**src/rtl/hera_uart_rx_pkg.sv**
```systemverilog
// rtl/hera_uart_rx_pkg.sv - shared FSM states, sampling constants and helpers for the HERA UART receiver
package hera_uart_rx_pkg;

  localparam int OVERSAMPLE = 16;

  // Bit value is voted from three samples around the middle of each bit cell
  localparam logic [3:0] MID_FIRST  = 4'd6;
  localparam logic [3:0] MID_SECOND = 4'd7;
  localparam logic [3:0] MID_LAST   = 4'd8;
  localparam logic [3:0] SAMPLE_MAX = 4'd15;

  typedef enum logic [2:0] {
    ST_IDLE,
    ST_START,
    ST_DATA,
    ST_STOP,
    ST_BREAK
  } rx_state_e;

  function automatic logic maj3(input logic a, input logic b, input logic c);
    return (a & b) | (a & c) | (b & c);
  endfunction

endpackage

```
**src/rtl/hera_uart_rx_if.sv**
```systemverilog
// rtl/hera_uart_rx_if.sv - received-byte stream between the UART receiver and its consumer
interface hera_uart_rx_if;

  logic [7:0] data;
  logic       data_valid;
  logic       data_ready;

  modport master (
    output data,
    output data_valid,
    input  data_ready
  );

  modport slave (
    input  data,
    input  data_valid,
    output data_ready
  );

endinterface

```
**src/rtl/hera_sync_fifo.sv**
```systemverilog
// rtl/hera_sync_fifo.sv - single-clock FIFO; a pop frees room for a same-cycle push when full
module hera_sync_fifo #(
  parameter int WIDTH = 8,
  parameter int DEPTH = 8
) (
  input  logic                   clk_i,
  input  logic                   rst_i,
  input  logic                   push_i,
  input  logic [WIDTH-1:0]       push_data_i,
  input  logic                   pop_i,
  output logic [WIDTH-1:0]       head_o,
  output logic                   empty_o,
  output logic                   full_o,
  output logic [$clog2(DEPTH):0] count_o
);

  localparam int AW = $clog2(DEPTH);
  localparam logic [AW:0] FULL_COUNT = (AW + 1)'(DEPTH);

  logic [WIDTH-1:0] mem_q [DEPTH];
  logic [AW-1:0]    wr_ptr_q;
  logic [AW-1:0]    rd_ptr_q;
  logic [AW:0]      count_q;
  logic             push_ok;
  logic             pop_ok;

  assign empty_o = (count_q == '0);
  assign full_o  = (count_q == FULL_COUNT);
  assign pop_ok  = pop_i & ~empty_o;
  assign push_ok = push_i & (~full_o | pop_ok);
  assign head_o  = mem_q[rd_ptr_q];
  assign count_o = count_q;

  always_ff @(posedge clk_i) begin
    if (rst_i) begin
      wr_ptr_q <= '0;
      rd_ptr_q <= '0;
      count_q  <= '0;
      for (int i = 0; i < DEPTH; i++) begin
        mem_q[i] <= '0;
      end
    end else begin
      if (push_ok) begin
        mem_q[wr_ptr_q] <= push_data_i;
        wr_ptr_q        <= wr_ptr_q + 1'b1;
      end
      if (pop_ok) begin
        rd_ptr_q <= rd_ptr_q + 1'b1;
      end
      case ({push_ok, pop_ok})
        2'b10:   count_q <= count_q + 1'b1;
        2'b01:   count_q <= count_q - 1'b1;
        default: count_q <= count_q;
      endcase
    end
  end

endmodule

```
**src/rtl/hera_uart_rx.sv**
```systemverilog
// rtl/hera_uart_rx.sv - 8N1 UART receiver with 16x oversampling, byte FIFO and cts flow control
module hera_uart_rx
  import hera_uart_rx_pkg::*;
#(
  parameter int CLK_HZ     = 50_000_000,
  parameter int BAUD       = 115_200,
  parameter int FIFO_DEPTH = 8,
  parameter int CTS_MARGIN = 2
) (
  input  logic           clk_i,
  input  logic           rst_i,
  input  logic           rx_i,
  output logic           cts_o,
  output logic           frame_err_o,
  output logic           overrun_o,
  hera_uart_rx_if.master byte_if
);

  localparam int DIV = CLK_HZ / (BAUD * OVERSAMPLE);
  localparam int TW  = (DIV > 1) ? $clog2(DIV) : 1;
  localparam int CW  = $clog2(FIFO_DEPTH) + 1;
  localparam logic [TW-1:0] TICK_LAST = TW'(DIV - 1);
  localparam logic [CW-1:0] CTS_LIMIT = CW'(FIFO_DEPTH - CTS_MARGIN);

  logic            rx_meta_q, rx_sync_q;
  logic [TW-1:0]   tick_cnt_q, tick_cnt_d;
  rx_state_e       state_q, state_d;
  logic [3:0]      s_q, s_d;
  logic [2:0]      bit_idx_q, bit_idx_d;
  logic [7:0]      shift_q, shift_d;
  logic [1:0]      samp_q, samp_d;
  logic            frame_err_q, frame_err_d;
  logic            overrun_q, overrun_d;
  logic            cts_q, cts_d;
  logic            tick, mid, bit_val, push, pop, push_ok;
  logic [7:0]      fifo_head;
  logic            fifo_empty, fifo_full;
  logic [CW-1:0]   fifo_count, count_next;

  assign tick    = (tick_cnt_q == TICK_LAST);
  assign mid     = tick && (s_q == MID_LAST);
  assign bit_val = maj3(samp_q[1], samp_q[0], rx_sync_q);

  always_comb begin
    state_d     = state_q;
    s_d         = s_q;
    bit_idx_d   = bit_idx_q;
    shift_d     = shift_q;
    samp_d      = samp_q;
    tick_cnt_d  = tick ? '0 : tick_cnt_q + 1'b1;
    push        = 1'b0;
    frame_err_d = 1'b0;
    if (tick && (s_q == MID_FIRST || s_q == MID_SECOND)) begin
      samp_d = {samp_q[0], rx_sync_q};
    end
    unique case (state_q)
      ST_IDLE: begin
        // Re-phase the tick counter to the start-bit edge
        if (!rx_sync_q) begin
          state_d    = ST_START;
          s_d        = '0;
          tick_cnt_d = '0;
        end
      end
      ST_START: begin
        if (tick) s_d = s_q + 1'b1;
        if (mid) begin
          state_d   = bit_val ? ST_IDLE : ST_DATA;
          bit_idx_d = '0;
        end
      end
      ST_DATA: begin
        if (tick) s_d = s_q + 1'b1;
        if (mid) begin
          shift_d   = {bit_val, shift_q[7:1]};
          bit_idx_d = bit_idx_q + 1'b1;
          if (bit_idx_q == 3'd7) state_d = ST_STOP;
        end
      end
      ST_STOP: begin
        if (tick) s_d = s_q + 1'b1;
        if (mid) begin
          if (bit_val) begin
            push    = 1'b1;
            state_d = ST_IDLE;
          end else begin
            frame_err_d = 1'b1;
            state_d     = ST_BREAK;
            s_d         = '0;
          end
        end
      end
      ST_BREAK: begin
        // s counts consecutive idle-high ticks here
        if (tick) begin
          if (!rx_sync_q)              s_d = '0;
          else if (s_q == SAMPLE_MAX)  state_d = ST_IDLE;
          else                         s_d = s_q + 1'b1;
        end
      end
      default: state_d = ST_IDLE;
    endcase
  end

  assign pop       = byte_if.data_valid & byte_if.data_ready;
  assign push_ok   = push & (~fifo_full | pop);
  assign overrun_d = push & fifo_full & ~pop;

  always_comb begin
    count_next = fifo_count;
    if (push_ok && !pop)      count_next = fifo_count + 1'b1;
    else if (pop && !push_ok) count_next = fifo_count - 1'b1;
  end

  assign cts_d = (count_next < CTS_LIMIT);

  always_ff @(posedge clk_i) begin
    if (rst_i) begin
      rx_meta_q   <= 1'b1;
      rx_sync_q   <= 1'b1;
      tick_cnt_q  <= '0;
      state_q     <= ST_IDLE;
      s_q         <= '0;
      bit_idx_q   <= '0;
      shift_q     <= '0;
      samp_q      <= '0;
      frame_err_q <= 1'b0;
      overrun_q   <= 1'b0;
      cts_q       <= 1'b1;
    end else begin
      rx_meta_q   <= rx_i;
      rx_sync_q   <= rx_meta_q;
      tick_cnt_q  <= tick_cnt_d;
      state_q     <= state_d;
      s_q         <= s_d;
      bit_idx_q   <= bit_idx_d;
      shift_q     <= shift_d;
      samp_q      <= samp_d;
      frame_err_q <= frame_err_d;
      overrun_q   <= overrun_d;
      cts_q       <= cts_d;
    end
  end

  hera_sync_fifo #(
    .WIDTH (8),
    .DEPTH (FIFO_DEPTH)
  ) u_fifo (
    .clk_i       (clk_i),
    .rst_i       (rst_i),
    .push_i      (push),
    .push_data_i (shift_q),
    .pop_i       (pop),
    .head_o      (fifo_head),
    .empty_o     (fifo_empty),
    .full_o      (fifo_full),
    .count_o     (fifo_count)
  );

  assign byte_if.data       = fifo_head;
  assign byte_if.data_valid = ~fifo_empty;
  assign cts_o              = cts_q;
  assign frame_err_o        = frame_err_q;
  assign overrun_o          = overrun_q;

endmodule

```
**src/flat_wrapper.sv**
```systemverilog
// flat-port wrapper written by rule: the top's interface ports become plain ports
module hera_uart_rx_flat import hera_uart_rx_pkg::*;
#(
  parameter int CLK_HZ     = 50_000_000,
  parameter int BAUD       = 115_200,
  parameter int FIFO_DEPTH = 8,
  parameter int CTS_MARGIN = 2
)
  (clk_i, rst_i, rx_i, cts_o, frame_err_o, overrun_o, byte_if_data, byte_if_data_valid, byte_if_data_ready);
  hera_uart_rx_if byte_if_i ();
  input  logic clk_i;
  input  logic rst_i;
  input  logic rx_i;
  output logic cts_o;
  output logic frame_err_o;
  output logic overrun_o;
  output wire logic [$bits(byte_if_i.data)-1:0] byte_if_data;
  output wire logic [$bits(byte_if_i.data_valid)-1:0] byte_if_data_valid;
  input wire logic [$bits(byte_if_i.data_ready)-1:0] byte_if_data_ready;
  assign byte_if_data = byte_if_i.data;
  assign byte_if_data_valid = byte_if_i.data_valid;
  assign byte_if_i.data_ready = byte_if_data_ready;
  hera_uart_rx #(.CLK_HZ(CLK_HZ), .BAUD(BAUD), .FIFO_DEPTH(FIFO_DEPTH), .CTS_MARGIN(CTS_MARGIN)) u_core (.clk_i(clk_i), .rst_i(rst_i), .rx_i(rx_i), .cts_o(cts_o), .frame_err_o(frame_err_o), .overrun_o(overrun_o), .byte_if(byte_if_i));
endmodule
```
**config.mk**
```make
export PLATFORM = asap7
export DESIGN_NAME = hera_uart_rx_flat
export DESIGN_NICKNAME = d
export VERILOG_FILES = /design/src/rtl/hera_uart_rx_pkg.sv /design/src/rtl/hera_uart_rx_if.sv /design/src/rtl/hera_sync_fifo.sv /design/src/rtl/hera_uart_rx.sv /design/src/flat_wrapper.sv
export SDC_FILE = /design/constraint.sdc
export NUM_CORES = 1
export LEC_CHECK = 0
export BUFFER_PORTS_ARGS = -buffer_cell BUFx2_ASAP7_75t_R
export CORE_UTILIZATION = 55
export CORNER = TC
export DETAILED_ROUTE_END_ITERATION = 8
export GPL_TIMING_DRIVEN = 0
export PLACE_DENSITY = 0.77
export SLEW_MARGIN = 15
export SYNTH_ARGS = -nofsm -noshare
export SYNTH_HDL_FRONTEND = slang
export SYNTH_HIERARCHICAL = 1
export SYNTH_MINIMUM_KEEP_SIZE = 0
export SYNTH_SLANG_ARGS = --single-unit
```
**constraint.sdc**
```tcl
# times in ps, capacitances in fF
create_clock -name clk_i -period 400 [get_ports clk_i]
set_input_delay 80 -clock clk_i [delete_from_list [all_inputs] [get_ports clk_i]]
set_output_delay 80 -clock clk_i [all_outputs]
set_load 3 [all_outputs]
```
==> results of run 1 <==
-- what timing repair did --
action / in CTS / in global routing
gates resized for setup: 7 / 11
pin swaps: 2 / 4
setup buffers: 10 / 7
setup endpoints to repair: 9 / 9
-- worst paths after layout --
kind	start	to	slack, ps
worst min register to register	u_core/rx_meta_q	u_core/rx_sync_q	43
worst min-delay path	rst_i	u_core/state_q[0]	25
worst max-delay path	u_core/s_q[3]	u_core/u_fifo/count_o[2]	7
worst max register to register	u_core/s_q[3]	u_core/u_fifo/count_o[2]	7
-- cells by family after synthesis --
logic type	count (synthesis)	synth area share (%)
AND/OR/NAND/NOR	268	30.7
AO/OA/AOI/OAI	166	21.6
buffers and inverters	118	8.76
flip-flops	107	37.8
XOR/XNOR	4	0.777
adder cells (fa/ha/maj)	2	0.406
-- layout make-up --
type,instances,area [µm²],share of cell area [%]
plain buffers,43,4.11,4.54
well taps,90,2.62,2.90
clock buffers,12,1.68,1.85
multi-input cells,440,44.2,48.8
repair buffers,32,2.64,2.91
clock inverters,4,0.656,0.725
flip-flops and latches,107,31.3,34.5
inverters,74,3.43,3.78
-- worst max-delay path: stages (launching register included) --
cell and delay, ps:
DFFHQNx1 64, INVx2 17, AND4x2 45, AND4x1 34
BUFx3 19, BUFx6f 20, OR3x1 24, INVx2 11
FAx1 36, INVx1 15, OR4x1 42, OA211x2 38
AO21x2 25
-- metrics by stage --
step | cell area, µm² | power, mW | util (%) | setup TNS, ps
after floorplan | 82.7 | 0.405 | - | -3.34
after global placement | 86.4 | 0.411 | 58.3 | -19.7
after detailed placement | 86.4 | 0.413 | 58.3 | -25.2
after CTS | 89.8 | 0.603 | 60.6 | 0
after global routing | 90.6 | 0.617 | 61.1 | -4.66
final | 90.6 | 0.603 | 61.1 | 0
-- sequential cells by signal (all words and copies together), names as in the netlist, 2 cells and up, named ones only --
name,count
u_core/u_fifo/mem_q,64
u_core/shift_q,8
u_core/tick_cnt_q,5
u_core/s_q,4
u_core/u_fifo/count_o,4
u_core/bit_idx_q,3
u_core/state_q,3
u_core/u_fifo/rd_ptr_q,3
u_core/u_fifo/wr_ptr_q,3
u_core/samp_q,2
-- cells in the mapped netlist (all sizes together) --
master / instances / area share, %
OAI21: 12 / 1.7
OR2: 11 / 1.2
NOR3: 1 / 0.19
OA211: 40 / 5.7
AO31: 2 / 0.57
NAND2: 55 / 5.8
OA21: 19 / 2.3
AND2: 11 / 1.2
DFFHQN: 107 / 38
AOI21: 2 / 0.28
NAND3: 1 / 0.35
AND3: 71 / 7.5
NOR2: 69 / 7.3
MAJ: 1 / 0.16
AOI211: 3 / 0.64
AND4: 16 / 2.0
OA22: 1 / 0.18
AO21: 73 / 7.8
OR3: 15 / 1.6
AO32: 1 / 0.14
OA31: 1 / 0.26
AO221: 1 / 0.18
XOR2: 2 / 0.39
AND5: 8 / 2.2
FA: 1 / 0.25
BUF: 44 / 4.8
INV: 74 / 4.0
XNOR2: 2 / 0.39
OR5: 2 / 0.28
AO22: 11 / 1.9
OR4: 8 / 0.99
-- routing by layer --
metal	up-vias	routed length (µm)	GRT usage, %
M3	307	827	19.9
M1	2356	-	-
M5	0	26	2.47
M2	3204	643	22.4
M7	-	0	0
M6	0	0	0
M4	20	124	1.82
-- where the power goes --
part	total, mW	switching (mW)	internal, mW
sequential	0.327	0.00506	0.322
clock	0.201	0.113	0.0878
combinational	0.0742	0.0430	0.0311
==> flow_metrics.tcl, run 1 <==
set metrics [dict create \
    yosysWarningCount 34 \
    ctsHtreeMaxLevel 3 \
    drc 0 \
    clock_path_buffers 2 \
    worst_slack_on_hold_paths_ps 25.5 \
    clock-root-buffer "BUFx4" \
    max_slew_headroom_at_the_worst_pin_pct 70.7 \
    worst_slack_ps 6.65 \
    detailedRoute.firstPassIterationCount 3 \
    timing.final.hold_violations 0 \
    clk-insertion-delay-late_ps 68 \
    final_net_count 712 \
    die-height_um 14.3 \
    kind_of_launch_point_of_the_worst_setup_path "flop" \
    final.min_clock_period_ps 393 \
    num_antenna_cells 0 \
    layout.cells.most_common "DFFHQNx1" \
    rsz0062_at_grt "yes" \
    dp.cells 770 \
    peak_vdd_ir_mv 2.36 \
    worst_ep_required_time_ps 467 \
    tritoncts "done" \
    power.static_leakage_nw 95.8 \
    timing.hold.worst_path_depth 2 \
    hold_class "in2reg" \
    final_min_period_over_clock_period_pct 98.3 \
    routed_wire_length_per_instance_um 2.02 \
    number_of_sinks_handled_by_clock_tree_synthesis 107 \
    finalClockSkew_ps 5.39 \
    worst_pin_slew_ps 93.9 \
    placementRows 45 \
    clock_buffer_count_from_cts 9 \
    core_region_area_um2 148 \
    crit_fanout 10 \
    synth.net_count 670 \
    chipWidth_um 14.3 \
    floorplan.initialDensity_pct 55.7 \
    ant_nets 0 \
    ys_ff_latch 107 \
    syn-cell-area_um2 82.5 \
    worst-r2r-cell-count 12 \
    grt_use_total_pct 9.64 \
    arrival_ps 460 \
    setup.worst_path.end_class "flop" \
    dp_hpwl_um 1130 \
    global_route.overflow_total 0 \
    most-common-layout-cells "DFFHQNx1 (103), AO21x1 (72), AND3x1 (71)" \
    synthToLayoutAreaGrowth_pct 9.72 \
    die_area_um2 203 \
    routabilityCongestion 0.549 \
    drive_above_1_share_pct 30.5 \
    wire_length_of_the_first_global_routing_pass_um 2570 \
    clk_pin_slew_worst_paths_ps 32 \
    post_synth_inst_count 665 \
    vias 5887 \
    io_buffer_count 15 \
    first_iter_violations 92 \
    wirelength_um 1620 \
    timing.fmax_ghz 2.54 \
    ys_seq_area_share_pct 37.8 \
    outcome "completed" \
    grt_pass1_vias 5392 \
    synth.avg_cell_area_um2 0.124 \
    largest_net_degree_at_the_start_of_global_routing 19 \
    pre_cts_slack_ps -25.2 \
    ctsHoldBuffers 0 \
    power-per-cell-area_nw_per_um2 6660 \
    final_cell_count_no_fill 802 \
    io_pins 16 \
    via_density 7.34 \
    slew_viol_final 0 \
    nFillCells 778 \
    crit_type "reg2reg" \
    cap_violations 0 \
    synth.distinct_cells 41 \
    setup_viol 0 \
]
No activity file was read; power rests on OpenSTA's default activity.
==> run 2: changes to the inputs <==
- PLACE_DENSITY: 0.77 -> 0.74
- clock period: 400 -> 410 ps (I/O delays scaled with it)
==> flow_metrics.tcl, run 2 (synthesis results as in run 1) <==
set metrics [dict create \
    outcome "completed" \
    worstReg2RegStart "u_core/u_fifo/count_o[1]" \
    num_antenna_cells 0 \
    io_buffer_count 15 \
    timing.hold.worst_path_depth 2 \
    worst_pin_slew_ps 97.1 \
    clk_pin_slew_worst_paths_ps 31 \
    crit_fanout 10 \
    peak_vdd_ir_mv 2.35 \
    timing.critical_path.depth 6 \
    most-common-layout-cells "DFFHQNx1 (105), AO21x1 (72), AND3x1 (71)" \
    routed_wire_length_per_instance_um 2.06 \
    grt_pass1_vias 5367 \
    ant_nets 0 \
    setup.worst_path.end_class "primary output" \
    floorplan.initialDensity_pct 55.7 \
    synthToLayoutAreaGrowth_pct 8.13 \
    number_of_sinks_handled_by_clock_tree_synthesis 107 \
    via_density 7.41 \
    detailedRoute.firstPassIterationCount 4 \
    clock_buffer_count_from_cts 9 \
    min_delay_worst_endpoint "u_core/state_q[0]" \
    finalClockSkew_ps 4.81 \
    die_area_um2 203 \
    multi_input_area_um2 44.2 \
    die-height_um 14.3 \
    max_slew_headroom_at_the_worst_pin_pct 69.7 \
    worst_r2r_endpoint "u_core/u_fifo/count_o[2]" \
    chipWidth_um 14.3 \
    core_region_area_um2 148 \
    largest_register_ff_count 64 \
    biggestRegsByFlops "u_core/u_fifo/mem_q: 64 flops, u_core/shift_q: 8 flops, u_core/tick_cnt_q: 5 flops" \
    min-delay-start "rst_i" \
    dp_hpwl_um 1150 \
    largest_net_degree_at_the_start_of_global_routing 17 \
    kind_of_launch_point_of_the_worst_setup_path "flop" \
    tritoncts "done" \
    worstPathCellList "BUFx6f, BUFx2, OA211x2, OR3x1, OA21x2, BUFx2" \
    clk-insertion-delay-late_ps 68 \
    cap_violations 0 \
    power.static_leakage_nw 93.1 \
    final_cell_count_no_fill 794 \
    final_min_period_over_clock_period_pct 97.4 \
    setup_viol 0 \
    r2r_setup_slack_ps 12 \
    timing.fmax_ghz 2.50 \
    clock-root-buffer "BUFx4" \
    slew_viol_final 0 \
    crit_type "reg2out" \
    placementRows 45 \
    area_of_all_sequential_standard_cells_um2 31.2 \
    timing.critical_path.mode_cell "BUFx2" \
    worst_ep_required_time_ps 328 \
    global_route.overflow_total 0 \
    vias 5882 \
    pre_cts_slack_ps -20.5 \
    worst_slack_on_hold_paths_ps 29.3 \
    drive_above_1_share_pct 29.0 \
    ctsHtreeMaxLevel 3 \
    wirelength_um 1640 \
    first_iter_violations 82 \
    hold_class "in2reg" \
    number_of_buffer_and_inverter_instances_along_the_worst_setup_path 3 \
    crit_family "buffers and inverters" \
    cpMaxStageDelayCell "DFFHQNx2" \
    power-per-cell-area_nw_per_um2 6490 \
    grt_use_total_pct 9.67 \
    routabilityCongestion 0.556 \
    wire_length_of_the_first_global_routing_pass_um 2570 \
    worst_slack_ps 10.7 \
    final_net_count 704 \
    final.min_clock_period_ps 399 \
    worst-r2r-cell-count 13 \
    io_pins 16 \
    nFillCells 744 \
    drc 0 \
    timing.final.hold_violations 0 \
    clock_path_buffers 2 \
    layout.cells.most_common "DFFHQNx1" \
    dp.cells 770 \
    max_stage_delay_ps 74 \
    arrival_ps 317 \
    largest-register "u_core/u_fifo/mem_q" \
]
[run 2: stage by stage]
stage	total power, mW	TNS (ps)	utilization [%]	cell area, µm²
final	0.579	0	60.2	89.2
after CTS	0.580	0	60.1	89.1
after global placement	0.401	-16.9	58.2	86.4
after global routing	0.591	-2.05	60.2	89.2
after floorplan	0.395	0	-	82.6
after detailed placement	0.402	-20.5	58.2	86.4
[run 2: how the worst max path moves through the flow]
| stage | endpoint |
|---|---|
| finish | byte_if_data[4] |
| CTS | u_core/u_fifo/count_o[2] |
| global route | u_core/u_fifo/count_o[2] |
| global placement | u_core/u_fifo/count_o[2] |
| floorplan | u_core/u_fifo/count_o[2] |
| detailed placement | u_core/u_fifo/count_o[2] |
[run 2: timing repair]
action | 4_1_cts | 5_1_grt
resized for setup | 2 | 4
hold buffers | 0 | 0
setup buffers | 7 | 2
pin swaps | 1 | 0
endpoints found under the setup margin | 3 | 8
[run 2: cell type report]
type / instances / share of cell area, %
multi-input cells: 440 / 49.5
flip-flops and latches: 107 / 35.0
plain buffers: 43 / 4.39
inverters: 74 / 3.76
well taps: 90 / 2.94
repair buffers: 24 / 2.17
clock buffers: 14 / 2.09
clock inverters: 2 / 0.163
[run 2: power breakdown]
part,total (mW),switching [mW],leakage (nW),internal (mW)
sequential,0.319,0.00514,23.5,0.314
clock,0.190,0.103,2.59,0.0874
combinational,0.0700,0.0403,67.0,0.0296
total,0.579,0.148,93.1,0.431
[run 2: per-layer routing]
| layer | GRT usage [%] | vias to the layer above | routed length [µm] |
|---|---|---|---|
| M3 | 20.1 | 322 | 832 |
| M5 | 2.79 | 0 | 33 |
| M4 | 1.70 | 23 | 119 |
| M6 | 0 | 0 | 0 |
| M1 | - | 2340 | - |
| M2 | 22.2 | 3197 | 650 |
| M7 | 0 | - | 0 |
==> run 3: changes to the inputs <==
- CTS_BUF_LIST: not set -> BUFx4_ASAP7_75t_R BUFx8_ASAP7_75t_R
==> flow_metrics.tcl, run 3 (synthesis results as in run 1) <==
set metrics [dict create \
    outcome "completed" \
    finalInstanceArea_um2 88.9 \
    area_of_all_sequential_standard_cells_um2 31.2 \
    timing.fmax_ghz 2.50 \
    most-common-layout-cells "DFFHQNx1 (105), AO21x1 (72), AND3x1 (71)" \
    floorplan.initialDensity_pct 55.7 \
    max_slew_headroom_at_the_worst_pin_pct 69.1 \
    number_of_sinks_handled_by_clock_tree_synthesis 107 \
    r2r_setup_slack_ps 11 \
    min-delay-start "rst_i" \
    setup.worst_path.end_class "flop" \
    multi_input_area_um2 44.2 \
    vias 5938 \
    final_min_period_over_clock_period_pct 97.4 \
    routed_wire_length_per_instance_um 2.07 \
    nFillCells 745 \
    grt_use_total_pct 9.67 \
    ctsHoldBuffers 0 \
    clock_buffer_count_from_cts 9 \
    clock_path_buffers 2 \
    tritoncts "done" \
    power.static_leakage_nw 92.5 \
    cp-endpoint "u_core/u_fifo/count_o[2]" \
    first_iter_violations 76 \
    final_net_count 704 \
    worstPathCellList "AND4x2, BUFx6f, INVx2, NAND2x2, INVx2, INVx2, OR3x1, INVx1, FAx1, INVx1, OR4x1, OA211x2, AO21x2" \
    biggestRegsByFlops "u_core/u_fifo/mem_q: 64 flops, u_core/shift_q: 8 flops, u_core/tick_cnt_q: 5 flops" \
    dp_hpwl_um 1150 \
    ctsHtreeMaxLevel 3 \
    io_pins 16 \
    synthToLayoutAreaGrowth_pct 7.70 \
    final.min_clock_period_ps 399 \
    crit_path_start "u_core/u_fifo/count_o[1]" \
    largest_net_degree_at_the_start_of_global_routing 17 \
    largest_register_ff_count 64 \
    worst_pin_slew_ps 98.8 \
    timing.final.hold_violations 0 \
    worst_r2r_endpoint "u_core/u_fifo/count_o[2]" \
    num_antenna_cells 0 \
    power-per-cell-area_nw_per_um2 6250 \
    placementRows 45 \
    global_route.overflow_total 0 \
    slew_viol_final 0 \
    chipWidth_um 14.3 \
    io_buffer_count 15 \
    worst_slack_on_hold_paths_ps 28.6 \
    worst_ep_required_time_ps 474 \
    worst-r2r-cell-count 13 \
    finalClockSkew_ps 5.14 \
    place_area_um2 86.4 \
    die_area_um2 203 \
    clk_pin_slew_worst_paths_ps 31 \
    grt_pass1_vias 5370 \
    timing.critical_path.mode_cell "INVx2" \
    hold_class "in2reg" \
    peak_vdd_ir_mv 2.36 \
    core_region_area_um2 148 \
    wirelength_um 1640 \
    layout.cells.most_common "DFFHQNx1" \
    via_density 7.48 \
    die-height_um 14.3 \
    drc 0 \
    crit_fanout 7 \
    ant_nets 0 \
    cap_violations 0 \
    worstReg2RegStart "u_core/u_fifo/count_o[1]" \
    setup_viol 0 \
    detailedRoute.firstPassIterationCount 4 \
    kind_of_launch_point_of_the_worst_setup_path "flop" \
    cpMaxStageDelayCell "DFFHQNx2" \
    drive_above_1_share_pct 29.0 \
    clock-root-buffer "BUFx4" \
    wire_length_of_the_first_global_routing_pass_um 2570 \
    routabilityCongestion 0.556 \
    max_stage_delay_ps 77 \
    crit_type "reg2reg" \
    largest-register "u_core/u_fifo/mem_q" \
    clk-insertion-delay-late_ps 68 \
    arrival_ps 464 \
]
-- run 3: cell types whose count changed in the layout (fill, tap and decap cells not counted), sizes merged --
cell	delta
BUF	-2
INV	+2
-- run 3: routing by layer --
metal / vias to the layer above / wire length (µm) / GRT usage, %
M5: 0 / 36 / 2.85
M2: 3230 / 655 / 22.3
M1: 2340 / - / -
M4: 27 / 121 / 1.70
M3: 341 / 829 / 20.0
M7: - / 0 / 0
M6: 0 / 0 / 0
-- run 3: critical path: cells and delay by family, from the launching register on --
family,cells,cell delay (ps)
AOI/OAI and AO/OA,2,66
adders and majority gates,1,30
buffers and inverters,6,93
DFF,1,77
and+or+nand+nor,4,127
-- run 3: power breakdown --
part           switching, mW  total (mW)  internal, mW
Clock                  0.102       0.167        0.0642
Sequential           0.00515       0.319         0.314
Combinational         0.0403      0.0700        0.0296
-- run 3: worst min-delay path by stage --
stage / to / slack [ps] / depth (start not counted)
final: u_core/state_q[0] / 29 / 2
after detailed placement: u_core/rx_sync_q / 48 / 1
after CTS: u_core/state_q[0] / 26 / 2
after global routing: u_core/state_q[0] / 25 / 2
after global placement: u_core/rx_sync_q / 47 / 1
after floorplan: u_core/rx_sync_q / 46 / 1
-- run 3: final cells by class --
class | instances | share of cell area [%]
Buffer | 43 | 4.41
Multi-Input combinational cell | 440 | 49.7
Clock buffer | 12 | 1.54
Clock inverter | 4 | 0.328
Timing Repair Buffer | 24 | 2.18
Tap cell | 90 | 2.95
Inverter | 74 | 3.77
Sequential cell | 107 | 35.1
-- run 3: metrics by stage --
step / instances / setup TNS, ps / total power [mW] / utilization, % / setup slack [ps]
after floorplan: 665 / 0 / 0.395 / - / 0.662
after global placement: 770 / -16.9 / 0.401 / 58.2 / -16.9
after detailed placement: 770 / -20.5 / 0.402 / 58.2 / -20.5
after CTS: 793 / 0 / 0.557 / 59.8 / 2.24
after global routing: 794 / -2.05 / 0.567 / 60.0 / -2.05
final: 794 / 0 / 0.556 / 60.0 / 10.6
-- run 3: timing repair --
item                       4_1_cts  5_1_grt
setup endpoints to repair        3        8
resized for setup                2        4
pin swaps                        1        0
setup buffers                    7        2
